This run uses the IHP SG13G2 PDK with a modified .lib file. The gates' delay, capacitance and power values were changed, so the results differ from those of the original IHP SG13G2. The other PDK files (.lef, .gds, wire RC) are unchanged.

### src/rtl/i2s_capture_ctrl_if.sv
// FIFO-side and memory-write-side signals of the I2S capture controller.
// master = the controller, slave = FIFO/memory fabric (or a testbench driving them).
interface i2s_capture_ctrl_if;
  logic        fifo_empty;
  logic        fifo_full;
  logic [31:0] fifo_rdata;
  logic        fifo_rd;
  logic        fifo_flush;
  logic        mem_req;
  logic [31:0] mem_addr;
  logic [31:0] mem_wdata;
  logic        mem_ack;

  modport master (
    input  fifo_empty, fifo_full, fifo_rdata, mem_ack,
    output fifo_rd, fifo_flush, mem_req, mem_addr, mem_wdata
  );

  modport slave (
    output fifo_empty, fifo_full, fifo_rdata, mem_ack,
    input  fifo_rd, fifo_flush, mem_req, mem_addr, mem_wdata
  );
endinterface

### src/rtl/i2s_capture_ctrl.sv
// Moves samples from the I2S receive FIFO to memory, one 32-bit write per word,
// optionally packing two 16-bit samples per word. Supports abort and overrun flagging.
module i2s_capture_ctrl #(
  parameter int AW = 4,
  parameter int LW = 16
) (
  input  logic           clk,
  input  logic           rst,
  input  logic           start,
  input  logic           abort,
  input  logic [31:0]    base_addr,
  input  logic [LW-1:0]  xfer_len,
  input  logic           pack16,
  output logic           i2s_en,
  output logic           busy,
  output logic           done,
  output logic           aborted,
  output logic           overrun,
  output logic [LW-1:0]  words_done,
  i2s_capture_ctrl_if.master bus
);

  if (AW < 1) begin : g_aw_chk
    $error("i2s_capture_ctrl: AW must be at least 1");
  end

  typedef enum logic [2:0] {S_IDLE, S_FLUSH, S_WAIT, S_WRITE, S_DONE} state_e;

  localparam logic [LW-1:0] ONE = LW'(1);

  state_e        state_q, state_d;
  logic [31:0]   addr_q, addr_d;
  logic [31:0]   wdata_q, wdata_d;
  logic [15:0]   low_q, low_d;
  logic [LW-1:0] len_q, len_d;
  logic [LW-1:0] words_q, words_d;
  logic          phase_q, phase_d;
  logic          abort_pend_q, abort_pend_d;
  logic          aborted_q, aborted_d;
  logic          overrun_q, overrun_d;
  logic          pop;
  logic [LW-1:0] words_inc;

  assign words_inc = words_q + ONE;

  always_ff @(posedge clk) begin
    if (rst) begin
      state_q      <= S_IDLE;
      addr_q       <= '0;
      wdata_q      <= '0;
      low_q        <= '0;
      len_q        <= '0;
      words_q      <= '0;
      phase_q      <= 1'b0;
      abort_pend_q <= 1'b0;
      aborted_q    <= 1'b0;
      overrun_q    <= 1'b0;
    end else begin
      state_q      <= state_d;
      addr_q       <= addr_d;
      wdata_q      <= wdata_d;
      low_q        <= low_d;
      len_q        <= len_d;
      words_q      <= words_d;
      phase_q      <= phase_d;
      abort_pend_q <= abort_pend_d;
      aborted_q    <= aborted_d;
      overrun_q    <= overrun_d;
    end
  end

  always_comb begin
    state_d      = state_q;
    addr_d       = addr_q;
    wdata_d      = wdata_q;
    low_d        = low_q;
    len_d        = len_q;
    words_d      = words_q;
    phase_d      = phase_q;
    abort_pend_d = abort_pend_q;
    aborted_d    = aborted_q;
    overrun_d    = overrun_q;
    pop          = 1'b0;

    if (state_q != S_IDLE && bus.fifo_full) overrun_d = 1'b1;

    case (state_q)
      S_IDLE: begin
        // start beats a simultaneous abort; a bare abort here does nothing
        if (start) begin
          words_d      = '0;
          aborted_d    = 1'b0;
          overrun_d    = 1'b0;
          phase_d      = 1'b0;
          abort_pend_d = 1'b0;
          if (xfer_len != '0) begin
            addr_d  = base_addr & 32'hFFFF_FFFC;
            len_d   = xfer_len;
            state_d = S_FLUSH;
          end else begin
            state_d = S_DONE;
          end
        end
      end
      S_FLUSH: begin
        if (abort) begin
          state_d   = S_IDLE;
          aborted_d = 1'b1;
          phase_d   = 1'b0;
        end else begin
          state_d = S_WAIT;
        end
      end
      S_WAIT: begin
        if (abort) begin
          state_d   = S_IDLE;
          aborted_d = 1'b1;
          phase_d   = 1'b0;
        end else if (!bus.fifo_empty) begin
          pop = 1'b1;
          if (!pack16) begin
            wdata_d = bus.fifo_rdata;
            state_d = S_WRITE;
          end else if (!phase_q) begin
            low_d   = bus.fifo_rdata[15:0];
            phase_d = 1'b1;
          end else begin
            wdata_d = {bus.fifo_rdata[15:0], low_q};
            phase_d = 1'b0;
            state_d = S_WRITE;
          end
        end
      end
      S_WRITE: begin
        // an abort here only takes effect once the outstanding write is acked
        if (abort) abort_pend_d = 1'b1;
        if (bus.mem_ack) begin
          addr_d       = addr_q + 32'd4;
          words_d      = words_inc;
          abort_pend_d = 1'b0;
          if (abort_pend_q || abort) begin
            state_d   = S_IDLE;
            aborted_d = 1'b1;
            phase_d   = 1'b0;
          end else if (words_inc == len_q) begin
            state_d = S_DONE;
          end else begin
            state_d = S_WAIT;
          end
        end
      end
      S_DONE:  state_d = S_IDLE;
      default: state_d = S_IDLE;
    endcase
  end

  assign bus.fifo_rd    = pop;
  assign bus.fifo_flush = (state_q == S_FLUSH);
  assign bus.mem_req    = (state_q == S_WRITE);
  assign bus.mem_addr   = addr_q;
  assign bus.mem_wdata  = wdata_q;
  assign i2s_en         = (state_q == S_FLUSH) || (state_q == S_WAIT) || (state_q == S_WRITE);
  assign busy           = (state_q != S_IDLE);
  assign done           = (state_q == S_DONE);
  assign aborted        = aborted_q;
  assign overrun        = overrun_q;
  assign words_done     = words_q;

endmodule

### src/flat_wrapper.sv
// flat-port wrapper written by rule: the top's interface ports become plain ports
module i2s_capture_ctrl_flat 
#(
  parameter int AW = 4,
  parameter int LW = 16
)
  (clk, rst, start, abort, base_addr, xfer_len, pack16, i2s_en, busy, done, aborted, overrun, words_done, bus_fifo_empty, bus_fifo_full, bus_fifo_rdata, bus_mem_ack, bus_fifo_rd, bus_fifo_flush, bus_mem_req, bus_mem_addr, bus_mem_wdata);
  i2s_capture_ctrl_if bus_i ();
  input  logic clk;
  input  logic rst;
  input  logic start;
  input  logic abort;
  input  logic [31:0] base_addr;
  input  logic [LW-1:0] xfer_len;
  input  logic pack16;
  output logic i2s_en;
  output logic busy;
  output logic done;
  output logic aborted;
  output logic overrun;
  output logic [LW-1:0] words_done;
  input wire logic [$bits(bus_i.fifo_empty)-1:0] bus_fifo_empty;
  input wire logic [$bits(bus_i.fifo_full)-1:0] bus_fifo_full;
  input wire logic [$bits(bus_i.fifo_rdata)-1:0] bus_fifo_rdata;
  input wire logic [$bits(bus_i.mem_ack)-1:0] bus_mem_ack;
  output wire logic [$bits(bus_i.fifo_rd)-1:0] bus_fifo_rd;
  output wire logic [$bits(bus_i.fifo_flush)-1:0] bus_fifo_flush;
  output wire logic [$bits(bus_i.mem_req)-1:0] bus_mem_req;
  output wire logic [$bits(bus_i.mem_addr)-1:0] bus_mem_addr;
  output wire logic [$bits(bus_i.mem_wdata)-1:0] bus_mem_wdata;
  assign bus_i.fifo_empty = bus_fifo_empty;
  assign bus_i.fifo_full = bus_fifo_full;
  assign bus_i.fifo_rdata = bus_fifo_rdata;
  assign bus_i.mem_ack = bus_mem_ack;
  assign bus_fifo_rd = bus_i.fifo_rd;
  assign bus_fifo_flush = bus_i.fifo_flush;
  assign bus_mem_req = bus_i.mem_req;
  assign bus_mem_addr = bus_i.mem_addr;
  assign bus_mem_wdata = bus_i.mem_wdata;
  i2s_capture_ctrl #(.AW(AW), .LW(LW)) u_core (.clk(clk), .rst(rst), .start(start), .abort(abort), .base_addr(base_addr), .xfer_len(xfer_len), .pack16(pack16), .i2s_en(i2s_en), .busy(busy), .done(done), .aborted(aborted), .overrun(overrun), .words_done(words_done), .bus(bus_i));
endmodule
### config.mk
export PLATFORM = ihp-sg13g2
export DESIGN_NAME = i2s_capture_ctrl_flat
export DESIGN_NICKNAME = d
export VERILOG_FILES = /design/src/rtl/i2s_capture_ctrl_if.sv /design/src/rtl/i2s_capture_ctrl.sv /design/src/flat_wrapper.sv
export SDC_FILE = /design/constraint.sdc
export NUM_CORES = 1
export LEC_CHECK = 0
export ABC_CLOCK_PERIOD_IN_PS = 1930
export BUFFER_PORTS_ARGS = -buffer_cell sg13g2_buf_2
export CORE_MARGIN = 20
export CORE_UTILIZATION = 55
export DETAILED_ROUTE_END_ITERATION = 8
export LIB_FILES = /design/modified/sg13g2_stdcell_typ_1p20V_25C.lib
export MAX_ROUTING_LAYER = Metal4
export PLACE_DENSITY = 0.92
export SLEW_MARGIN = 20
export SYNTH_ARGS = -nofsm -noshare
export SYNTH_HDL_FRONTEND = slang
export SYNTH_SLANG_ARGS = --single-unit
### constraint.sdc
create_clock -name clk -period 1.93 [get_ports clk]
set_input_delay 0.386 -clock clk [delete_from_list [all_inputs] [get_ports clk]]
set_output_delay 0.386 -clock clk [all_outputs]
set_load 0.005 [all_outputs]
### ihp-sg13g2_excerpts/config.mk
# Excerpt of ihp-sg13g2/config.mk
# A value set with ?= is a default, which the design's own settings replace.
export DONT_USE_CELLS += \
sg13g2_lgcp_1 \
sg13g2_sighold \
sg13g2_slgcp_1 \
sg13g2_dfrbp_2
export IO_PLACER_V ?= Metal2
export IO_PLACER_H ?= Metal3
export MIN_ROUTING_LAYER    ?= Metal2
export MAX_ROUTING_LAYER    ?= Metal5
### ihp-sg13g2_excerpts/tech.lef
# Excerpt of ihp-sg13g2/lef/sg13g2_tech.lef
LAYER Metal2
  TYPE ROUTING ;
  DIRECTION VERTICAL ;
  PITCH 0.48 ;
  WIDTH 0.20 ;
END Metal2
LAYER Metal3
  TYPE ROUTING ;
  DIRECTION HORIZONTAL ;
  PITCH 0.42 ;
  WIDTH 0.20 ;
END Metal3
LAYER Metal4
  TYPE ROUTING ;
  DIRECTION VERTICAL ;
  PITCH 0.48 ;
  WIDTH 0.20 ;
END Metal4
LAYER Metal5
  TYPE ROUTING ;
  DIRECTION HORIZONTAL ;
  PITCH 0.42 ;
  WIDTH 0.20 ;
END Metal5
# Excerpt of ihp-sg13g2/lef/sg13g2_stdcell.lef
SITE CoreSite
  CLASS CORE ;
  SIZE 0.48 BY 3.78 ;
END CoreSite
### ihp-sg13g2_excerpts/setRC.tcl
# Excerpt of ihp-sg13g2/setRC.tcl
# kohm/um and pF/um, for estimates until the routed wires are extracted.
set_layer_rc -layer Metal2 -resistance 2.53519E-03 -capacitance 1.69121E-04
set_layer_rc -layer Metal3 -resistance 1.54329E-03 -capacitance 1.82832E-04
set_layer_rc -layer Metal4 -resistance 6.31424E-04 -capacitance 1.66454E-04
set_layer_rc -layer Metal5 -resistance 6.84051E-04 -capacitance 8.57431E-05
set_wire_rc -signal -resistance 2.07259E-03 -capacitance 1.73072E-04
set_wire_rc -clock -resistance 2.48603E-03 -capacitance 1.44812E-04
### ihp-sg13g2_excerpts/modified/cells.lib
/* Modified .lib (not the original IHP SG13G2 values) */
/* Excerpt of the modified library that the flow read. It holds, for a selection of cell families,
   the type with the most instances after synthesis. Some cells of the worst setup path after layout
   are included. Some of that path's arcs have their delay table, with only the index points near
   the path's slews and loads. Further tables are examples, with their first few index points only.
   Other cells, attributes and tables are omitted. */
/* /design/modified/sg13g2_stdcell_typ_1p20V_25C.lib (modified) */
library (sg13g2_stdcell_typ_1p20V_25C) {
  delay_model : table_lookup;
  capacitive_load_unit (1,pf);
  leakage_power_unit : "1pW";
  time_unit : "1ns";
  voltage_unit : "1V";
  nom_voltage : 1.2;
  power_lut_template (POWER_7x7ds1) {
    variable_1 : input_transition_time;
    variable_2 : total_output_net_capacitance;
  }
  lu_table_template (TIMING_DELAY_7x7ds1) {
    variable_1 : input_net_transition;
    variable_2 : total_output_net_capacitance;
  }
  power_lut_template (passive_POWER_7x1ds1) {
    variable_1 : input_transition_time;
  }
  cell (sg13g2_a21oi_1) {
    area : 9.072;
    cell_leakage_power : 127.069;
    pin (Y) {
      direction : "output";
      function : "!((A1*A2)+B1)";
      max_capacitance : 0.3;
      timing () {
        related_pin : "A1";
        timing_sense : negative_unate;
        timing_type : combinational;
        cell_rise (TIMING_DELAY_7x7ds1) {
          index_1 ("0.0186, 0.0966");
          index_2 ("0.001, 0.0234");
          values ( \
            "0.0422192, 0.160833", \
            "0.065383, 0.190046" \
          );
        }
      }
      internal_power () {
        related_pin : "B1";
        rise_power (POWER_7x7ds1) {
          index_1 ("0.0186, 0.0966");
          index_2 ("0.001, 0.0234, 0.039");
          values ( \
            "0.00390246, 0.00468108, 0.00460926", \
            "0.00379902, 0.00424802, 0.0043316" \
          );
        }
      }
    }
    pin (A1) {
      direction : "input";
      capacitance : 0.00467158;
    }
    pin (A2) {
      direction : "input";
      capacitance : 0.00472671;
    }
    pin (B1) {
      direction : "input";
      capacitance : 0.00446135;
    }
  }
  cell (sg13g2_and2_1) {
    area : 9.072;
    cell_leakage_power : 143.114;
    pin (X) {
      direction : "output";
      function : "(A*B)";
      max_capacitance : 0.3;
      timing () {
        related_pin : "A";
        timing_sense : positive_unate;
        timing_type : combinational;
        cell_rise (TIMING_DELAY_7x7ds1) {
          index_1 ("0.0186, 0.0966");
          index_2 ("0.001, 0.0234");
          values ( \
            "0.0662975, 0.135082", \
            "0.0984872, 0.168245" \
          );
        }
      }
    }
    pin (A) {
      direction : "input";
      capacitance : 0.00277139;
    }
    pin (B) {
      direction : "input";
      capacitance : 0.00276437;
    }
  }
  cell (sg13g2_buf_1) {
    area : 7.2576;
    cell_leakage_power : 146.722;
    pin (X) {
      direction : "output";
      function : "A";
      max_capacitance : 0.3;
    }
    pin (A) {
      direction : "input";
      capacitance : 0.00251236;
    }
  }
  cell (sg13g2_buf_4) {
    area : 14.5152;
    pin (X) {
      direction : "output";
      function : "A";
      max_capacitance : 1.2;
      timing () {
        related_pin : "A";
        timing_sense : positive_unate;
        timing_type : combinational;
        cell_rise (TIMING_DELAY_7x7ds1) {
          index_1 ("0.0186, 0.0966, 0.174");
          index_2 ("0.001, 0.0936");
          values ( \
            "0.0701541, 0.145007", \
            "0.111436, 0.18746", \
            "0.140648, 0.219121" \
          );
        }
      }
    }
    pin (A) {
      direction : "input";
      capacitance : 0.00410939;
    }
  }
  cell (sg13g2_dfrbpq_1) {
    area : 48.9888;
    cell_leakage_power : 678.986;
    pin (Q) {
      direction : "output";
      function : "IQ";
      max_capacitance : 0.3;
      timing () {
        related_pin : "CLK";
        timing_sense : non_unate;
        timing_type : rising_edge;
        cell_rise (TIMING_DELAY_7x7ds1) {
          index_1 ("0.0186, 0.0966");
          index_2 ("0.039, 0.0648, 0.108");
          values ( \
            "0.233087, 0.296333, 0.40153", \
            "0.266758, 0.329688, 0.434955" \
          );
        }
      }
    }
    pin (CLK) {
      direction : "input";
      capacitance : 0.00332362;
      internal_power () {
        rise_power (passive_POWER_7x1ds1) {
          index_1 ("0.0186, 0.0966, 0.174");
          values ( \
            "0.0148027, 0.0142851, 0.0143204" \
          );
        }
      }
    }
    pin (D) {
      direction : "input";
      capacitance : 0.00170354;
    }
    pin (RESET_B) {
      direction : "input";
      capacitance : 0.00610399;
    }
    ff (IQ,IQN) {
      clear : "RESET_B'";
      clocked_on : "CLK";
      next_state : "D";
    }
  }
  cell (sg13g2_inv_1) {
    area : 5.4432;
    cell_leakage_power : 59.853;
    pin (Y) {
      direction : "output";
      function : "!(A)";
      max_capacitance : 0.3;
    }
    pin (A) {
      direction : "input";
      capacitance : 0.0031542;
    }
  }
  cell (sg13g2_inv_4) {
    area : 10.8864;
    pin (Y) {
      direction : "output";
      function : "!(A)";
      max_capacitance : 1.2;
      timing () {
        related_pin : "A";
        timing_sense : negative_unate;
        timing_type : combinational;
        cell_rise (TIMING_DELAY_7x7ds1) {
          index_1 ("0.0186, 0.0966, 0.174");
          index_2 ("0.001, 0.0936");
          values ( \
            "0.0248979, 0.12577", \
            "0.0462883, 0.188968", \
            "0.0565766, 0.238907" \
          );
        }
      }
    }
    pin (A) {
      direction : "input";
      capacitance : 0.0123432;
    }
  }
  cell (sg13g2_mux2_1) {
    area : 18.144;
    cell_leakage_power : 512.385;
    pin (X) {
      direction : "output";
      function : "(!S*A0)+(S*A1)";
      max_capacitance : 0.3;
      timing () {
        related_pin : "A0";
        timing_sense : positive_unate;
        timing_type : combinational;
        cell_rise (TIMING_DELAY_7x7ds1) {
          index_1 ("0.0186, 0.0966, 0.174");
          index_2 ("0.001, 0.0234");
          values ( \
            "0.106535, 0.201764", \
            "0.154424, 0.250102", \
            "0.187012, 0.283894" \
          );
        }
      }
    }
    pin (A0) {
      direction : "input";
      capacitance : 0.0040596;
    }
    pin (A1) {
      direction : "input";
      capacitance : 0.00421153;
    }
    pin (S) {
      direction : "input";
      capacitance : 0.00737345;
    }
  }
  cell (sg13g2_nand2_1) {
    area : 7.2576;
    cell_leakage_power : 132.43;
    pin (Y) {
      direction : "output";
      function : "!(A*B)";
      max_capacitance : 0.3;
      internal_power () {
        related_pin : "B";
        rise_power (POWER_7x7ds1) {
          index_1 ("0.0186, 0.0966, 0.174");
          index_2 ("0.001, 0.0234");
          values ( \
            "0.00226342, 0.00243461", \
            "0.00208641, 0.00227666", \
            "0.0022214, 0.0022051" \
          );
        }
      }
    }
    pin (A) {
      direction : "input";
      capacitance : 0.00406916;
    }
    pin (B) {
      direction : "input";
      capacitance : 0.00419915;
    }
  }
  cell (sg13g2_nand2_2) {
    area : 10.8864;
    pin (Y) {
      direction : "output";
      function : "!(A*B)";
      max_capacitance : 0.6;
      timing () {
        related_pin : "B";
        timing_sense : negative_unate;
        timing_type : combinational;
        cell_fall (TIMING_DELAY_7x7ds1) {
          index_1 ("0.0966, 0.174");
          index_2 ("0.001, 0.0468, 0.078");
          values ( \
            "0.0820184, 0.243319, 0.339426", \
            "0.101139, 0.288435, 0.388897" \
          );
        }
      }
    }
    pin (A) {
      direction : "input";
      capacitance : 0.00788418;
    }
    pin (B) {
      direction : "input";
      capacitance : 0.00805551;
    }
  }
  cell (sg13g2_nor2_1) {
    area : 7.2576;
    cell_leakage_power : 125.214;
    pin (Y) {
      direction : "output";
      function : "!(A+B)";
      max_capacitance : 0.3;
      timing () {
        related_pin : "A";
        timing_sense : negative_unate;
        timing_type : combinational;
        cell_rise (TIMING_DELAY_7x7ds1) {
          index_1 ("0.0186, 0.0966, 0.174");
          index_2 ("0.001, 0.0234");
          values ( \
            "0.0343973, 0.141792", \
            "0.0538007, 0.167313", \
            "0.0643438, 0.189581" \
          );
        }
      }
    }
    pin (A) {
      direction : "input";
      capacitance : 0.00307109;
    }
    pin (B) {
      direction : "input";
      capacitance : 0.00294825;
    }
  }
  cell (sg13g2_o21ai_1) {
    area : 9.072;
    cell_leakage_power : 184.894;
    pin (Y) {
      direction : "output";
      function : "!((A1+A2)*B1)";
      max_capacitance : 0.3;
      timing () {
        related_pin : "A1";
        timing_sense : negative_unate;
        timing_type : combinational;
        cell_rise (TIMING_DELAY_7x7ds1) {
          index_1 ("0.0186, 0.0966, 0.174");
          index_2 ("0.001, 0.0234");
          values ( \
            "0.0755309, 0.252699", \
            "0.107744, 0.289316", \
            "0.128689, 0.320654" \
          );
        }
      }
    }
    pin (A1) {
      direction : "input";
      capacitance : 0.0034727;
    }
    pin (A2) {
      direction : "input";
      capacitance : 0.00344082;
    }
    pin (B1) {
      direction : "input";
      capacitance : 0.00330592;
    }
  }
  cell (sg13g2_or2_1) {
    area : 9.072;
    cell_leakage_power : 111.448;
    pin (X) {
      direction : "output";
      function : "(A+B)";
      max_capacitance : 0.3;
    }
    pin (A) {
      direction : "input";
      capacitance : 0.00264156;
    }
    pin (B) {
      direction : "input";
      capacitance : 0.00245792;
    }
  }
  cell (sg13g2_or2_2) {
    area : 10.8864;
    pin (X) {
      direction : "output";
      function : "(A+B)";
      max_capacitance : 0.6;
      timing () {
        related_pin : "B";
        timing_sense : positive_unate;
        timing_type : combinational;
        cell_fall (TIMING_DELAY_7x7ds1) {
          index_1 ("0.0186, 0.0966");
          index_2 ("0.001, 0.0468");
          values ( \
            "0.115369, 0.194711", \
            "0.150045, 0.229634" \
          );
        }
      }
    }
    pin (A) {
      direction : "input";
      capacitance : 0.00262802;
    }
    pin (B) {
      direction : "input";
      capacitance : 0.00244348;
    }
  }
  cell (sg13g2_tiehi) {
    area : 7.2576;
    cell_leakage_power : 91.7444;
    pin (L_HI) {
      direction : "output";
      function : "1";
    }
  }
  cell (sg13g2_xnor2_1) {
    area : 14.5152;
    cell_leakage_power : 229.825;
    pin (Y) {
      direction : "output";
      function : "!(A^B)";
      max_capacitance : 0.3;
      timing () {
        related_pin : "A";
        timing_sense : non_unate;
        timing_type : combinational;
        cell_rise (TIMING_DELAY_7x7ds1) {
          index_1 ("0.0186, 0.0966");
          index_2 ("0.001, 0.0234, 0.039");
          values ( \
            "0.0565719, 0.193872, 0.287401", \
            "0.0852153, 0.227326, 0.321234" \
          );
        }
      }
    }
    pin (A) {
      direction : "input";
      capacitance : 0.00747698;
    }
    pin (B) {
      direction : "input";
      capacitance : 0.00676745;
    }
  }
}
(results with the modified .lib)
======== Use of the excerpt's cells after synthesis ========
cells by type
  library cell                   count  total area (um^2)
  a21oi_1                        131    1188.4
  dfrbpq_1                       117    5731.7
  nand2_1                        112    812.9
  nor2_1                         111    805.6
  o21ai_1                        74     671.3
  buf_1                          54     391.9
  and2_1                         24     217.7
  inv_1                          20     108.9
  xnor2_1                        10     145.2
  mux2_1                         3      54.4
  or2_1                          2      18.1
  buf_4                          1      14.5
  nand2_2                        1      10.9
  tiehi                          1      7.3
  types not in the excerpt (22)  199    2202.1
  all cells                      860    12380.9

======== Slew, load and delay along the final worst setup path ========
Extracted parasitics: loads include the wires, and delays are computed at the effective capacitance, not at the whole load.
start of the path
  path kind ............................... register to output
  launch clock arrival .................... 0.3726 ns
arcs
  library cell  pins      transitions   wire delay to the input (ns)  slew at the input (ns)  fanout  load (pF)  arc delay (ns)
  dfrbpq_1      CLK to Q  rise to rise  0.0000                        0.0231                  7       0.0396     0.2364
  nand2_2       B to Y    rise to fall  0.0002                        0.1456                  3       0.0129     0.1402
  or2_2         B to X    fall to fall  0.0001                        0.0929                  5       0.0311     0.2004
  inv_4         A to Y    fall to rise  0.0005                        0.0761                  6       0.0412     0.0974
  buf_4         A to X    rise to rise  0.0003                        0.0855                  8       0.0530     0.1476
  buf_1         A to X    rise to rise  0.0011                        0.0681                  5       0.0244     0.1382
  buf_2         A to X    rise to rise  0.0002                        0.1048                  1       0.0075     0.1051
at the end point
  arrival time ............................ 1.4403 ns
  required time ........................... 1.5440 ns
  path slack .............................. 0.1037 ns

(results with the modified .lib)
==> results by group <==
CTS
  • Clock latency on the worst-skew pair: 0.38 ns
  • CTS tree: built
  • Depth of the CTS H-tree: 5
  • Max clock buf depth: 3
  • Cts hold-fix bufs: 0
  • CTS root buf: buf_8
  • Sink Count: 117
  • CTS Buf Count: 49
  • Clock Pin Slew Worst Setup and Hold Paths: 0.03 ns

STA
  • Setup violators final: 0
  • Setup TNS: 0 ns
  • Max Slew Vio Count: 0
  • Max-fanout violation count: 1
  • Fin. Hold Viols: 0
  • Worst Tran Pin Value: 0.314 ns
  • Final min period: 1.83 ns
  • Setup Skew: 0.0117 ns
  • Highest clock rate: 548 MHz
  • Max-Slew Margin vs Limit: 87.5%
  • RSZ-0062 raised after global routing: no
  • Fin crit share: 94.6%

Layout
  • Commonest non-fill, non-tap cell in the layout: buf_2
  • Most frequent cells in the layout: buf_2, a21oi_1, dfrbpq_1, tiehi
  • Final #Nets: 1319
  • Design area: 16500 um2
  • N_diodes: 0
  • Post-Route Utilization: 76.9%
  • Share of cells above drive strength 1: 19.8%
  • Filler cells: 944
  • Area Growth Syn to Fin: 33.6%

Place
  • Post-DP Area: 14900 um2
  • DPL Wire Length: 23300 um
  • Buffers on Ports: 171
  • RD Place Congestion: 0.713

GRT
  • Vias in the first global route: 6950
  • Global-route wire length before repair: 46900 um
  • Overflow after GRT: 0
  • Largest net degree at the start of global routing: 17
  • Gr usage total: 15.4%
  • Initial antenna violation count: 0

Yosys
  • Most used flip-flop cell after synthesis: dfrbpq_1
  • Area contributors post-synth: dfrbpq_1, a21oi_1, nand2_1
  • Synth cell types: 36
  • Largest area contributor in the netlist: dfrbpq_1
  • Post-synthesis sequential area ratio: 46.3%
  • Yosys top cell area share: 46.3%
  • Syn_area_per_cell: 14.4 um2
  • Cells after synthesis: 860
  • Synthesized area: 12400 um2
  • Seq cells post-synth: 117
  • Syn. warnings: 1

Worst setup path
  • CP Max Fanout: 8
  • Startpoint types: flip-flop
  • Crit path kind: flip-flop to primary output
  • Critical path arrival: 1.44 ns
  • Setup slack, reg-to-reg: 0.16 ns
  • R2r startpoint: u_core.bus.mem_addr[2]
  • Worst Reg-to-Reg Cells: 9
  • Critical path capture point type: primary output
  • RR Endpoint: u_core.bus.mem_addr[30]
  • CP Data Required Time: 1.54 ns

Routing
  • DRC viols: 0
  • WL Metal2: 16300 um
  • Metal3 routed WL: 12300 um
  • Detailed-route wire length: 30100 um
  • Via density: 5.79
  • Starting DRT DRC Count: 512
  • Via Count: 7175
  • Routed wl Metal4: 1520 um
  • Antenna-violating nets left: 0
  • DR WL/cell: 24.3 um
  • Iteration count of the initial detailed-routing pass: 5

Pwr
  • Leak pwr: 618 nW
  • Total power: 11.2 mW
  • Peak VDD IR: 0.0101 V
  • PD cells: 674 nW/um2

Worst hold path
  • Hold path start: bus_fifo_full
  • WHS Path Cells: 3
  • Worst hold endpoint: u_core.overrun
  • Worst hold path class: primary input to flip-flop

Die
  • Row cnt: 38
  • Die Y: 190 um
  • Ports: 176
  • Initial core utilization: 57.6%
  • Core area: 21500 um2
  • Tap Cells: 0
  • Die area: 36100 um2
  • Die Span X: 190 um

Run status
  • Failing checks: fanout limit
  • Status: complete, but fails checks

Flow run
  • Max-cap check violation count: 0
==> repair_timing <==
| action | CTS | global route |
|---|---|---|
| gates resized for setup | 3 | 1 |
| gates cloned | 0 | 0 |
| pin swaps | 1 | 4 |
| setup buffers | 0 | 8 |
| setup endpoints to repair | 1 | 7 |
==> where the power goes <==
| group | switching [mW] | internal, mW |
|---|---|---|
| combinational | 1.08 | 0.894 |
| sequential | 0.249 | 5.02 |
| clock | 1.08 | 2.83 |
==> critical path, stage by stage, from the launching register on <==
cell and delay, ns:
dfrbpq_1 0.24, nand2_2 0.14, or2_2 0.20, inv_4 0.10, buf_4 0.15, buf_1 0.14
buf_2 0.11
==> synth_stat cells, drive strengths merged, types with 6 or more instances <==
cell type  count
o21ai         74
a221oi        12
and3           9
a22oi         15
nand3         19
xor2           6
nor2b         42
nand2b        12
nand3b         8
buf           70
nor3          18
nand4         13
inv           21
xnor2         10
dfrbpq       117
nor4          11
a21oi        131
nor2         112
nand2        113
a21o          12
and2          24
==> worst max-delay path by stage <==
stage,endpoint,cells past startpoint,slack (ns),start
2_1_floorplan,u_core.len_q[3],6,0.24,xfer_len[15]
3_3_place_gp,u_core.len_q[8],10,0.11,xfer_len[15]
3_5_place_dp,u_core.len_q[5],10,0.08,xfer_len[15]
4_1_cts,bus_mem_req,6,0.008,u_core.state_q[0]
5_1_grt,u_core.state_q[2],9,0.02,u_core.words_done[2]
6_report,bus_mem_req,6,0.10,u_core.state_q[1]
==> stage by stage <==
stage          setup slack, ns  hold WS, ns  instances
3_5_place_dp            0.0760        0.266       1172
5_1_grt                 0.0186        0.169       1240
3_3_place_gp             0.112        0.260       1172
6_report                 0.104        0.195       1240
2_1_floorplan            0.237        0.254        977
4_1_cts                0.00848        0.176       1232
==> cells by family (layout without fill, tap and decap cells) <==
| family | count (synthesis) | after routing | synth area share [%] |
|---|---|---|---|
| and+or+nand+nor | 387 | 387 | 26.5 |
| xor gates and xnor gates | 16 | 16 | 1.88 |
| DFF | 117 | 117 | 46.3 |
| AOI/OAI and AO/OA | 244 | 244 | 19.0 |
| other | 2 | 119 | 0.117 |
| buffers and inverters | 91 | 354 | 5.79 |
| muxes | 3 | 3 | 0.440 |
==> routing by layer <==
| metal | up-vias | share of wire, % | global-route usage (%) |
|---|---|---|---|
| Metal3 | 295 | 41 | 16.2 |
| Metal2 | 3219 | 54 | 29.7 |
| Metal1 | 3661 | - | - |
| Metal4 | 0 | 5.1 | 0.198 |
| Metal5 | - | 0 | - |
==> layout make-up <==
cell class              instances  area, um2  area share, %
repair buffers                273       2340           14.2
inverters                      21        120          0.724
tie cells                     119        864           5.22
multi-input cells             650       5920           35.8
clock inverters                11       59.9          0.362
clock buffers                  49       1500           9.09
flip-flops and latches        117       5730           34.6
==> sequential cells by signal, summed over array words and instances, names as in the netlist <==
register              cells
u_core.state_q            3
u_core.abort_pend_q       1
u_core.phase_q            1
u_core.aborted            1
u_core.len_q             16
u_core.bus.mem_addr      30
u_core.words_done        16
u_core.low_q             16
u_core.overrun            1
u_core.bus.mem_wdata     32
Note: power is estimated with default switching activity, not from simulation.
